==> config.mk <==
export PLATFORM = ihp-sg13g2
export DESIGN_NAME = control_unit
export DESIGN_NICKNAME = d
export VERILOG_FILES = /design/src/rtl/mips_pkg.sv /design/src/rtl/control_unit.sv
export SDC_FILE = /design/constraint.sdc
export NUM_CORES = 1
export LEC_CHECK = 0
export BUFFER_PORTS_ARGS = -buffer_cell sg13g2_buf_2
export CAP_MARGIN = 20
export CORE_MARGIN = 25
export CORE_UTILIZATION = 35
export DETAILED_ROUTE_END_ITERATION = 7
export PLACE_DENSITY = 0.61
export SETUP_SLACK_MARGIN = 0.2
export SLEW_MARGIN = 15
export SYNTH_ARGS = -nofsm -noshare
export SYNTH_HDL_FRONTEND = slang
export SYNTH_SLANG_ARGS = --single-unit
export TNS_END_PERCENT = 20
==> constraint.sdc <==
create_clock -name Clk -period 1.35 [get_ports Clk]
set_input_delay 0.0675 -clock Clk [delete_from_list [all_inputs] [get_ports Clk]]
set_output_delay 0.0675 -clock Clk [all_outputs]
set_load 0.005 [all_outputs]
==> src/rtl/mips_pkg.sv <==
// Shared definitions for the multicycle MIPS control path: state encoding,
// supported opcodes, datapath select encodings and the DECODE dispatch helper.
package mips_pkg;

  typedef enum logic [3:0] {
    S_INIT      = 4'd0,
    S_FETCH     = 4'd1,
    S_DECODE    = 4'd2,
    S_MEM_ADDR  = 4'd3,
    S_MEM_READ  = 4'd4,
    S_MEM_WB    = 4'd5,
    S_MEM_WRITE = 4'd6,
    S_R_EXEC    = 4'd7,
    S_R_WB      = 4'd8,
    S_ADDI_EXEC = 4'd9,
    S_ADDI_WB   = 4'd10,
    S_BRANCH    = 4'd11,
    S_JUMP      = 4'd12
  } state_t;

  localparam logic [5:0] OP_RTYPE = 6'h00;
  localparam logic [5:0] OP_J     = 6'h02;
  localparam logic [5:0] OP_BEQ   = 6'h04;
  localparam logic [5:0] OP_ADDI  = 6'h08;
  localparam logic [5:0] OP_LW    = 6'h23;
  localparam logic [5:0] OP_SW    = 6'h2B;

  localparam logic [1:0] ALUOP_ADD   = 2'b00;
  localparam logic [1:0] ALUOP_SUB   = 2'b01;
  localparam logic [1:0] ALUOP_FUNCT = 2'b10;

  localparam logic [1:0] ASB_B       = 2'b00;
  localparam logic [1:0] ASB_FOUR    = 2'b01;
  localparam logic [1:0] ASB_IMM     = 2'b10;
  localparam logic [1:0] ASB_IMM_SH2 = 2'b11;

  localparam logic [1:0] PCS_ALU    = 2'b00;
  localparam logic [1:0] PCS_ALUOUT = 2'b01;
  localparam logic [1:0] PCS_JUMP   = 2'b10;

  // State following DECODE; FETCH means the opcode is unsupported.
  function automatic state_t decode_target(input logic [5:0] op);
    case (op)
      OP_LW, OP_SW: return S_MEM_ADDR;
      OP_RTYPE:     return S_R_EXEC;
      OP_ADDI:      return S_ADDI_EXEC;
      OP_BEQ:       return S_BRANCH;
      OP_J:         return S_JUMP;
      default:      return S_FETCH;
    endcase
  endfunction

endpackage

==> src/rtl/control_unit.sv <==
// Multicycle MIPS control unit (Moore FSM).
// Params : MEM_WAIT  extra wait cycles per memory access (0..15)
// Inputs : Clk, Reset (sync, active high), Op (IR[31:26], sampled in DECODE)
// Outputs: PC enables/select, memory and register-file controls, ALU selects,
//          IllegalOp (one cycle, in the FETCH after an unsupported opcode),
//          State (current state encoding for debug)
module control_unit
  import mips_pkg::*;
#(
  parameter int unsigned MEM_WAIT = 0
) (
  input  logic       Clk,
  input  logic       Reset,
  input  logic [5:0] Op,
  output logic       PCwrite,
  output logic       PCwriteCOND,
  output logic [1:0] PCsource,
  output logic       IorD,
  output logic       MemRead,
  output logic       MemWrite,
  output logic       IRwrite,
  output logic       MemtoReg,
  output logic       RegDst,
  output logic       RegWrite,
  output logic       ALUSrcA,
  output logic [1:0] ALUSrcB,
  output logic [1:0] ALUOp,
  output logic       IllegalOp,
  output logic [3:0] State
);

  localparam logic [3:0] MW = 4'(MEM_WAIT);

  state_t     state_q, state_d;
  logic [3:0] cnt_q;
  logic [5:0] opcode_q;
  logic       illegal_q;
  logic       wait_done;
  logic       counting;

  assign wait_done = (cnt_q == MW);
  assign counting  = (state_q == S_FETCH) || (state_q == S_MEM_READ) ||
                     (state_q == S_MEM_WRITE);

  always_ff @(posedge Clk) begin
    if (Reset) begin
      state_q   <= S_INIT;
      cnt_q     <= '0;
      opcode_q  <= '0;
      illegal_q <= 1'b0;
    end else begin
      state_q <= state_d;
      if (state_d != state_q)
        cnt_q <= '0;
      else if (counting && !wait_done)
        cnt_q <= cnt_q + 4'd1;
      if (state_q == S_DECODE)
        opcode_q <= Op;
      illegal_q <= (state_q == S_DECODE) && (decode_target(Op) == S_FETCH);
    end
  end

  always_comb begin
    state_d = state_q;
    case (state_q)
      S_INIT:      state_d = S_FETCH;
      S_FETCH:     if (wait_done) state_d = S_DECODE;
      S_DECODE:    state_d = decode_target(Op);
      // Load/store split uses the opcode latched in DECODE, not the live Op.
      S_MEM_ADDR:  state_d = (opcode_q == OP_LW) ? S_MEM_READ : S_MEM_WRITE;
      S_MEM_READ:  if (wait_done) state_d = S_MEM_WB;
      S_MEM_WRITE: if (wait_done) state_d = S_FETCH;
      S_R_EXEC:    state_d = S_R_WB;
      S_ADDI_EXEC: state_d = S_ADDI_WB;
      S_MEM_WB, S_R_WB, S_ADDI_WB, S_BRANCH, S_JUMP:
                   state_d = S_FETCH;
      default:     state_d = S_INIT;
    endcase
  end

  always_comb begin
    PCwrite     = 1'b0;
    PCwriteCOND = 1'b0;
    PCsource    = PCS_ALU;
    IorD        = 1'b0;
    MemRead     = 1'b0;
    MemWrite    = 1'b0;
    IRwrite     = 1'b0;
    MemtoReg    = 1'b0;
    RegDst      = 1'b0;
    RegWrite    = 1'b0;
    ALUSrcA     = 1'b0;
    ALUSrcB     = ASB_B;
    ALUOp       = ALUOP_ADD;
    case (state_q)
      S_FETCH: begin
        MemRead = 1'b1;
        if (wait_done) begin
          IRwrite = 1'b1;
          ALUSrcB = ASB_FOUR;
          PCwrite = 1'b1;
        end
      end
      S_DECODE:    ALUSrcB = ASB_IMM_SH2;
      S_MEM_ADDR, S_ADDI_EXEC: begin
        ALUSrcA = 1'b1;
        ALUSrcB = ASB_IMM;
      end
      S_MEM_READ: begin
        MemRead = 1'b1;
        IorD    = 1'b1;
      end
      S_MEM_WB: begin
        RegWrite = 1'b1;
        MemtoReg = 1'b1;
      end
      S_MEM_WRITE: begin
        MemWrite = 1'b1;
        IorD     = 1'b1;
      end
      S_R_EXEC: begin
        ALUSrcA = 1'b1;
        ALUOp   = ALUOP_FUNCT;
      end
      S_R_WB: begin
        RegWrite = 1'b1;
        RegDst   = 1'b1;
      end
      S_ADDI_WB:   RegWrite = 1'b1;
      S_BRANCH: begin
        ALUSrcA     = 1'b1;
        ALUOp       = ALUOP_SUB;
        PCwriteCOND = 1'b1;
        PCsource    = PCS_ALUOUT;
      end
      S_JUMP: begin
        PCwrite  = 1'b1;
        PCsource = PCS_JUMP;
      end
      default: ;
    endcase
  end

  assign IllegalOp = illegal_q;
  assign State     = state_q;

endmodule

==> results of run 1 <==
[through the flow]
step | instance area [um^2] | hold slack, ns | power [W] | std cells | setup slack, ns
finish | 2350 | 0.0314 | 0.00115 | 194 | 0.273
global route | 2350 | 0.0295 | 0.00121 | 194 | 0.154
global placement | 2210 | 0.218 | 0.000882 | 182 | 0.328
floorplan | 1930 | 0.173 | 0.000791 | 151 | 0.417
detailed placement | 2210 | 0.220 | 0.000889 | 182 | 0.228
CTS | 2310 | 0.0233 | 0.00115 | 191 | 0.214
[path summary, 6_finish.rpt]
| check | endpoint | slack [ns] | cells after the start |
|---|---|---|---|
| setup / recovery | RegWrite | 0.27 | 5 |
| hold reg to reg | cnt_q[0] | 0.30 | 1 |
| hold / removal | State[3] | 0.03 | 2 |
| setup reg to reg | cnt_q[1] | 0.27 | 6 |
[kinds of logic (layout without fill, tap and decap cells)]
kind of cell	Yosys count	after routing
AND/OR/NAND/NOR	77	77
AO/OA/AOI/OAI	25	25
flip-flops	15	15
buffers and inverters	14	57
XOR/XNOR	5	5
other	1	15
[power groups by stage]
stage                     combinational (W)  sequential [W]  clock, W
after floorplan                    0.000130        0.000661         0
after global placement             0.000219        0.000663         0
after global routing               0.000273        0.000662  0.000278
after detailed placement           0.000225        0.000664         0
after CTS                          0.000233        0.000658  0.000255
final                              0.000244        0.000659  0.000246
[flip-flops by register name (all words and copies together), names as in the netlist]
| name | count |
|---|---|
| IllegalOp | 1 |
| State | 4 |
| cnt_q | 4 |
| opcode_q | 6 |
[Yosys cell counts (2+ instances only)]
cell	instances	share of area [%]
nor2_1	10	4.0
or2_1	2	0.99
nand4_1	2	1.2
or4_1	2	1.6
and2_1	2	0.99
buf_1	7	2.8
nand3_1	9	4.5
inv_1	7	2.1
a21oi_1	14	6.9
xnor2_1	2	1.6
nand2_1	20	7.9
nor4_1	5	3.0
xor2_1	3	2.4
o21ai_1	9	4.5
nor2b_1	5	2.5
nand2b_1	8	4.0
nor3_1	8	4.0
or3_1	2	1.4
dfrbpq_1	15	40
[layout by cell type (no fill, tap or decap)]
master,count
or2_1,2
nor3_1,8
buf_4,6
a21oi_1,14
nor2b_1,3
nand3_1,9
tiehi,15
inv_1,8
a221oi_1,1
xor2_1,3
nand2_1,20
nor2_1,10
or4_1,2
o21ai_1,9
or3_1,2
nor2_2,1
buf_1,12
nor4_1,5
dfrbpq_2,2
xnor2_1,2
a21o_2,1
buf_2,31
and2_1,2
nand4_1,2
nor4_2,1
nand2b_1,8
dfrbpq_1,13
nor2b_2,2
[worst max-delay path, cell delays in order, from the launching register on]
cell	delay, ns
dfrbpq_1	0.18
buf_1	0.13
nand2b_1	0.21
nor2b_1	0.12
or2_1	0.11
buf_2	0.08
[per-layer routing]
layer | GRT usage (%) | wire (um) | vias to the layer above
Metal1 | - | - | 577
Metal2 | 11.4 | 2450 | 504
Metal3 | 6.38 | 1930 | 28
Metal4 | 0 | 133 | 0
Metal5 | 0 | 0 | -
[layout make-up]
cell class	instances	area (um^2)	area share (%)
Multi-Input combinational cell	107	1010	42.8
Clock inverter	1	5.44	0.231
Clock buffer	5	72.6	3.08
Inverter	7	38.1	1.62
Sequential cell	15	738	31.4
Tie cell	15	109	4.63
Timing Repair Buffer	44	383	16.3
[timing repair]
item,in CTS,in global routing
setup endpoints to repair,4,20
setup buffers,3,3
gates resized for setup,1,8
pin swaps,1,3
==> impl_metrics.tcl, run 1 <==
set metrics [dict create \
    critical_path_arrival_ns 1.01 \
    gp_congestion 0.497 \
    finalMaxSlewViolations 0 \
    grt_start_max_net_pins 9 \
    synth_compound_area_share_pct 12.9 \
    numCtsBuffers 5 \
    cp-startpoint "State[3]" \
    track_usage_pct 4.29 \
    postSynthCellCount 137 \
    relSlewSlack_pct 92.8 \
    tightestPinTransition_ns 0.182 \
    ant_nets 0 \
    p_comb_share_pct 21.2 \
    cap_viol_max_count 0 \
    crit_type "register to primary output" \
    fill_cells 314 \
    swShare_pct 22.8 \
    grt_pass1_vias 1092 \
    vias_per_cell 5.72 \
    drt-total-wl_um 4510 \
    hold_violations 0 \
    ir_drop_v 0.00344 \
    drt_iter0_drc 87 \
    hold_buffers 0 \
    hold_start "Reset" \
    drv_fanout 0 \
    crit_fanout 8 \
    die_area_um2 15000 \
    drc 0 \
    internal_power_w 0.000887 \
    cts_root_buf "buf_4" \
    dpl.hpwl_um 3490 \
    synthFlopType "dfrbpq_1" \
    clkTransAtPathRegs_ns 0.04 \
    ys_types 24 \
    wl_per_cell_um 23.3 \
    drive_gt1_share_pct 22.7 \
    ys_ff_latch 15 \
    route.vias.total 1109 \
    r2r-start "State[3]" \
    pwr-share-seq_pct 57.4 \
    dr.pass1.iters 4 \
    clock_path_buffers 2 \
    syn2layout_area_growth_pct 28.7 \
    switching_power_w 0.000262 \
    syn-cell-area_um2 1830 \
    taps 0 \
    cts.sinks 15 \
    worstPathRequired_ns 1.28 \
    synth-simple-area-share_pct 37.7 \
    finalCriticalPeriod_ns 1.08 \
    core_um2 4870 \
    ys_warn_count 1 \
    rsz0062_at_grt "yes" \
    grt_remaining_overflow 0 \
    pwr-share-clk_pct 21.4 \
    final.setup.tns_ns 0 \
    endpoint_kind "primary output" \
    leakagePower_nw 163 \
    skew_ns 0.00433 \
    port-buffer-count 28 \
    fin_util_pct 48.4 \
    h-tree-depth 2 \
    final_nets 203 \
    status "complete, no violations" \
    start_kind "register" \
    synth_comb_area_leader "simple AND/OR/NAND/NOR gates" \
    grt_antenna_before_repair 0 \
    io_pins 29 \
    max_freq_mhz 929 \
    grt_pass1_wl_um 6880 \
    postSynthAreaPerCell_um2 13.3 \
    synth_mux_area_share_pct 0 \
    p_per_area_nw_per_um2 488 \
    die_x_um 122 \
    fin_crit_sh_pct 79.8 \
    start_util_pct 37.6 \
    cts_tree "built" \
    die_y_um 122 \
    finalSetupViolCount 0 \
    num_antenna_cells 0 \
    seq_area_frac_synth_pct 40.2 \
    synth_xor_area_share_pct 3.97 \
    clock_latency_ns 0.18 \
    rows 18 \
    min_path_type "input port to register" \
]
Note: power is estimated with default switching activity, not from simulation.
==> inputs of run 2 (changes only) <==
==> constraint.sdc (replaced) <==
create_clock -name Clk -period 1.08 [get_ports Clk]
set_input_delay 0.054 -clock Clk [delete_from_list [all_inputs] [get_ports Clk]]
set_output_delay 0.054 -clock Clk [all_outputs]
set_load 0.005 [all_outputs]
==> run 2 against run 1 <==
Power rose by 36%. Die area is the same. Count of clock-buffer cells in the layout grew 2. Clock power is 36% higher. Highest routed layer unchanged. Global-route usage down 0.11 points. Setup slack worse by 0.27 ns. Combinational power up 63%. Largest cell class unchanged. Design area rose by 12%. Non-clock buffer count rose by 12. Critical path type is now register to register. Cell count rose by 7.2%.
==> impl_metrics.tcl, run 2 (synthesis results as in run 1) <==
set metrics [dict create \
    grt_pass1_wl_um 6810 \
    grt_start_max_net_pins 9 \
    hold_buffers 0 \
    max_freq_mhz 929 \
    largest_reg_flops 6 \
    clock_latency_ns 0.18 \
    status "complete, no violations" \
    critical_path_arrival_ns 1.13 \
    track_usage_pct 4.17 \
    cts_root_buf "buf_4" \
    wl_per_cell_um 22.2 \
    start_kind "register" \
    crit_type "register to register" \
    cts_tree "built" \
    cap_viol_max_count 0 \
    numCtsBuffers 5 \
    pwr-share-clk_pct 21.4 \
    io_pins 29 \
    drive_gt1_share_pct 34.6 \
    h-tree-depth 2 \
    drv_fanout 0 \
    ff2ff_path_depth 7 \
    finalMaxSlewViolations 0 \
    p_per_area_nw_per_um2 591 \
    slowest_delay_ns 0.20 \
    ant_nets 0 \
    drc 0 \
    gp_congestion 0.530 \
    pwr-share-seq_pct 53.1 \
    vias_per_cell 5.52 \
    dpl.hpwl_um 3570 \
    fin_crit_sh_pct 99.7 \
    grt_antenna_before_repair 0 \
    finalSetupViolCount 0 \
    num_antenna_cells 0 \
    holdWs_ns 0.0803 \
    crit_fanout 6 \
    drt-total-wl_um 4620 \
    relSlewSlack_pct 90.2 \
    drt_iter0_drc 65 \
    start_util_pct 37.6 \
    swShare_pct 22.7 \
    die_y_um 122 \
    clkTransAtPathRegs_ns 0.04 \
    layout_common_cells "buf_2, nand2_1, tiehi, buf_1, a21oi_1" \
    ir_drop_v 0.00402 \
    endpoint_kind "register" \
    core_um2 4870 \
    die_x_um 122 \
    port-buffer-count 28 \
    grt_pass1_vias 1044 \
    cp_slowest_cell "dfrbpq_2" \
    tightestPinTransition_ns 0.246 \
    largest_register "opcode_q" \
    worst-path-stages 7 \
    clock_path_buffers 2 \
    critPathBufInv 2 \
    skew_ns 0.00309 \
    fin_area_um2 2640 \
    path_cells "nor4_2, buf_1, buf_8, a221oi_1, nand3_1, a21o_2, nor3_2" \
    taps 0 \
    final_nets 215 \
    worst_hold_path.num_cells 3 \
    syn2layout_area_growth_pct 44.3 \
    rsz0062_at_grt "yes" \
    finalCriticalPeriod_ns 1.08 \
    switching_power_w 0.000354 \
    rows 18 \
    min_path_type "input port to register" \
    cp_top_family "compound AO/OA/AOI/OAI gates" \
    placed_area_um2 2250 \
    grt_remaining_overflow 0 \
    leakagePower_nw 153 \
    worstPathRequired_ns 1.13 \
    dr.pass1.iters 4 \
    die_area_um2 15000 \
    p_comb_share_pct 25.5 \
    route.vias.total 1149 \
    cts.sinks 15 \
    final_common_cell "buf_2" \
    internal_power_w 0.00121 \
    hold_violations 0 \
]
==> run 2: metrics by stage <==
| step | setup slack, ns | cells | TNS (ns) | util [%] | total power (W) |
|---|---|---|---|---|---|
| floorplan | 0.194 | 151 | 0 | - | 0.000989 |
| global placement | 0.0706 | 185 | 0 | 46.3 | 0.00112 |
| detailed placement | 0.0320 | 185 | 0 | 46.3 | 0.00113 |
| CTS | 0.0467 | 203 | 0 | 51.0 | 0.00152 |
| global route | -0.0432 | 208 | -0.157 | 54.3 | 0.00164 |
| finish | 0.00340 | 208 | 0 | 54.3 | 0.00156 |
==> run 2: worst min-delay path: cells and delay by family <==
kind                   cells  cell delay, ns
buffers and inverters      1            0.08
AOI/OAI and AO/OA          1            0.05
and+or+nand+nor            1            0.04
==> run 2: routing by layer <==
layer,GRT usage (%),wire [um]
Metal4,0.0322,141
Metal5,0,0
Metal2,11.1,2480
Metal3,6.13,1990
==> run 2: cell type report <==
type / count / area [um^2]
fill: 287 / 2230
timing repair buffer: 56 / 582
sequential: 15 / 749
clock inverter: 1 / 5.44
tie: 15 / 109
inverter: 7 / 39.9
clock buffer: 7 / 87.1
multi-input combinational: 107 / 1070
==> run 2: worst paths after layout <==
check / startpoint / to / slack, ns
max: cnt_q[3] / cnt_q[3] / 0.003
min: Op[2] / opcode_q[2] / 0.08
max reg2reg: cnt_q[3] / cnt_q[3] / 0.003
min reg2reg: opcode_q[1] / opcode_q[1] / 0.30
==> run 2: timing repair <==
action,CTS,global route
setup buffers,10,5
pin swaps,4,8
resized for setup,13,22
setup endpoints to repair,31,31
==> run 2: power by group through the flow <==
stage,combinational [W],sequential [W],clock [W]
CTS,0.000346,0.000825,0.000345
detailed placement,0.000296,0.000829,0
global placement,0.000289,0.000829,0
finish,0.000398,0.000829,0.000334
floorplan,0.000162,0.000827,0
global route,0.000438,0.000831,0.000368
==> inputs of run 3 (changes only) <==
--- a/config.mk
+++ b/config.mk
@@ -10,7 +10,9 @@
 export CORE_MARGIN = 25
 export CORE_UTILIZATION = 35
 export DETAILED_ROUTE_END_ITERATION = 7
-export PLACE_DENSITY = 0.61
+export HOLD_SLACK_MARGIN = 0.15
+export PLACE_DENSITY_LB_ADDON = 0.15
+export RECOVER_POWER = 100
 export SETUP_SLACK_MARGIN = 0.2
 export SLEW_MARGIN = 15
 export SYNTH_ARGS = -nofsm -noshare
==> run 3 against run 2 <==
Wire length rose by 5.4%. Via count increased by 7.5%. Worst hold slack improved by 0.13 ns. Design area grew 8.8%. Combinational power decreased by 5%. Register-to-register slack better by 0.07 ns. Clock skew grew 0.0026 ns. Cell count increased by 8.7%. Clock power hardly changed.
==> impl_metrics.tcl, run 3 (synthesis results as in run 1) <==
set metrics [dict create \
    worst_hold_path.num_cells 5 \
    crit_fanout 3 \
    die_area_um2 15000 \
    core_um2 4870 \
    ff2ff_path_depth 7 \
    start_kind "register" \
    drt-total-wl_um 4870 \
    critical_path_arrival_ns 0.97 \
    path_cells "nor4_2, buf_2, nand3_1, nand2b_1, buf_2" \
    io_pins 29 \
    finalSetupViolCount 0 \
    dpl_worst_slack_ns 0.0207 \
    swShare_pct 23.0 \
    rsz0062_at_grt "yes" \
    placed_cells 191 \
    grt_antenna_before_repair 0 \
    die_y_um 122 \
    numCtsBuffers 5 \
    wl_per_cell_um 21.5 \
    final.setup.tns_ns 0 \
    route.vias.total 1235 \
    dpl.hpwl_um 3480 \
    leakagePower_nw 136 \
    drc 0 \
    fill_cells 303 \
    final_common_cell "buf_2" \
    start_util_pct 37.6 \
    p_per_area_nw_per_um2 535 \
    clock_path_buffers 2 \
    grt_start_max_net_pins 9 \
    finalCriticalPeriod_ns 1.02 \
    placed_area_um2 2280 \
    clock_latency_ns 0.19 \
    dr.pass1.iters 4 \
    ant_nets 0 \
    holdPathEnd "State[1]" \
    switching_power_w 0.000354 \
    cts.sinks 15 \
    finalMaxSlewViolations 0 \
    largest_register "opcode_q" \
    grt_pass1_wl_um 7260 \
    taps 0 \
    crit_top_cell "buf_2" \
    cts_tree "built" \
    internal_power_w 0.00118 \
    final_cells 226 \
    endpoint_kind "primary output" \
    hold_start "Op[4]" \
    tightestPinTransition_ns 0.198 \
    drive_gt1_share_pct 31.9 \
    num_antenna_cells 0 \
    pwr-share-seq_pct 53.8 \
    cp_slowest_cell "dfrbpq_2" \
    status "complete, no violations" \
    vias_per_cell 5.46 \
    drv_fanout 0 \
    syn2layout_area_growth_pct 57.0 \
    max_freq_mhz 977 \
    clkTransAtPathRegs_ns 0.04 \
    drt_iter0_drc 99 \
    relSlewSlack_pct 92.1 \
    h-tree-depth 2 \
    slowest_delay_ns 0.19 \
    worstPathRequired_ns 1.03 \
    crit_type "register to primary output" \
    die_x_um 122 \
    largest_reg_flops 6 \
    p_comb_share_pct 24.7 \
    r2r-start "cnt_q[3]" \
    hold_violations 0 \
    ir_drop_v 0.00445 \
    regToRegSetupSlack_ns 0.07 \
    fin_area_um2 2870 \
    fin_util_pct 59.0 \
    rows 18 \
    final_nets 233 \
    critPathBufInv 2 \
    cp_top_family "simple AND/OR/NAND/NOR gates" \
    min_path_type "input port to register" \
    regArea_um2 746 \
    skew_ns 0.00574 \
    multi_input_area_um2 1100 \
    port-buffer-count 28 \
    pwr-share-clk_pct 21.6 \
    grt_pass1_vias 1159 \
    cap_viol_max_count 0 \
    layout_common_cells "buf_2, buf_1, nand2_1" \
    grt_remaining_overflow 0 \
    fin_crit_sh_pct 94.8 \
    gp_congestion 0.507 \
    worst-path-stages 5 \
    r2r-end "State[2]" \
    layout_setup_ws_ns 0.0561 \
    track_usage_pct 4.47 \
    cts_root_buf "buf_4" \
]
-- run 3: cell count changes in the layout (fill, tap and decap cells not counted), moves of 2 or more --
cell / previous run / this run
buf_1: 15 / 30
dlygate4sd3_1: 0 / 7
nor2_1: 8 / 5
nor2_2: 3 / 6
buf_2: 35 / 33
buf_4: 7 / 5
dfrbpq_1: 7 / 9
dfrbpq_2: 8 / 6
-- run 3: worst max-delay path by stage --
stage	from	to	slack, ns
floorplan	cnt_q[2]	cnt_q[0]	0.19
global placement	Op[2]	cnt_q[0]	0.07
detailed placement	Op[2]	cnt_q[3]	0.02
CTS	cnt_q[2]	PCwrite	0.05
global route	cnt_q[3]	PCwrite	-0.06
finish	cnt_q[3]	PCwrite	0.06
-- run 3: area by class of cell --
class                           count  share of cell area (%)
Inverter                            7                    1.52
Multi-Input combinational cell    107                    38.3
Clock buffer                        7                    3.03
Timing Repair Buffer               74                    27.2
Clock inverter                      1                   0.190
Tie cell                           15                    3.79
Sequential cell                    15                    26.0
-- run 3: routing by layer --
layer | vias up | global-route usage [%] | part of all wire [%] | wire length, um
Metal1 | 647 | - | - | -
Metal2 | 558 | 12.0 | 55 | 2680
Metal3 | 30 | 6.55 | 42 | 2060
Metal4 | 0 | 0 | 2.7 | 129
Metal5 | - | 0 | 0 | 0
-- run 3: power by group through the flow --
| stage | clock network, W | logic (W) | registers [W] |
|---|---|---|---|
| floorplan | 0 | 0.000162 | 0.000827 |
| global placement | 0 | 0.000286 | 0.000827 |
| CTS | 0.000343 | 0.000326 | 0.000823 |
| detailed placement | 0 | 0.000290 | 0.000827 |
| finish | 0.000331 | 0.000379 | 0.000826 |
| global route | 0.000378 | 0.000420 | 0.000829 |
-- run 3: what timing repair did --
action                                  4_1_cts  5_1_grt
endpoints found under the setup margin       31       31
endpoints found under the hold margin        10        0
hold buffers                                  7        0
pin swaps                                     1       20
setup buffers                                 6       14
gates resized for setup                      17       31
-- run 3: per-stage QoR --
step,hold WS (ns),power [W]
after floorplan,0.160,0.000989
after global placement,0.263,0.00111
after detailed placement,0.267,0.00112
after CTS,0.200,0.00149
after global routing,0.220,0.00163
final,0.215,0.00154
-- run 3: tightest hold or removal path, stage by stage --
cell	delay (ns)
buf_2	0.07
or3_1	0.09
o21ai_1	0.06
nand3_1	0.05
o21ai_1	0.05
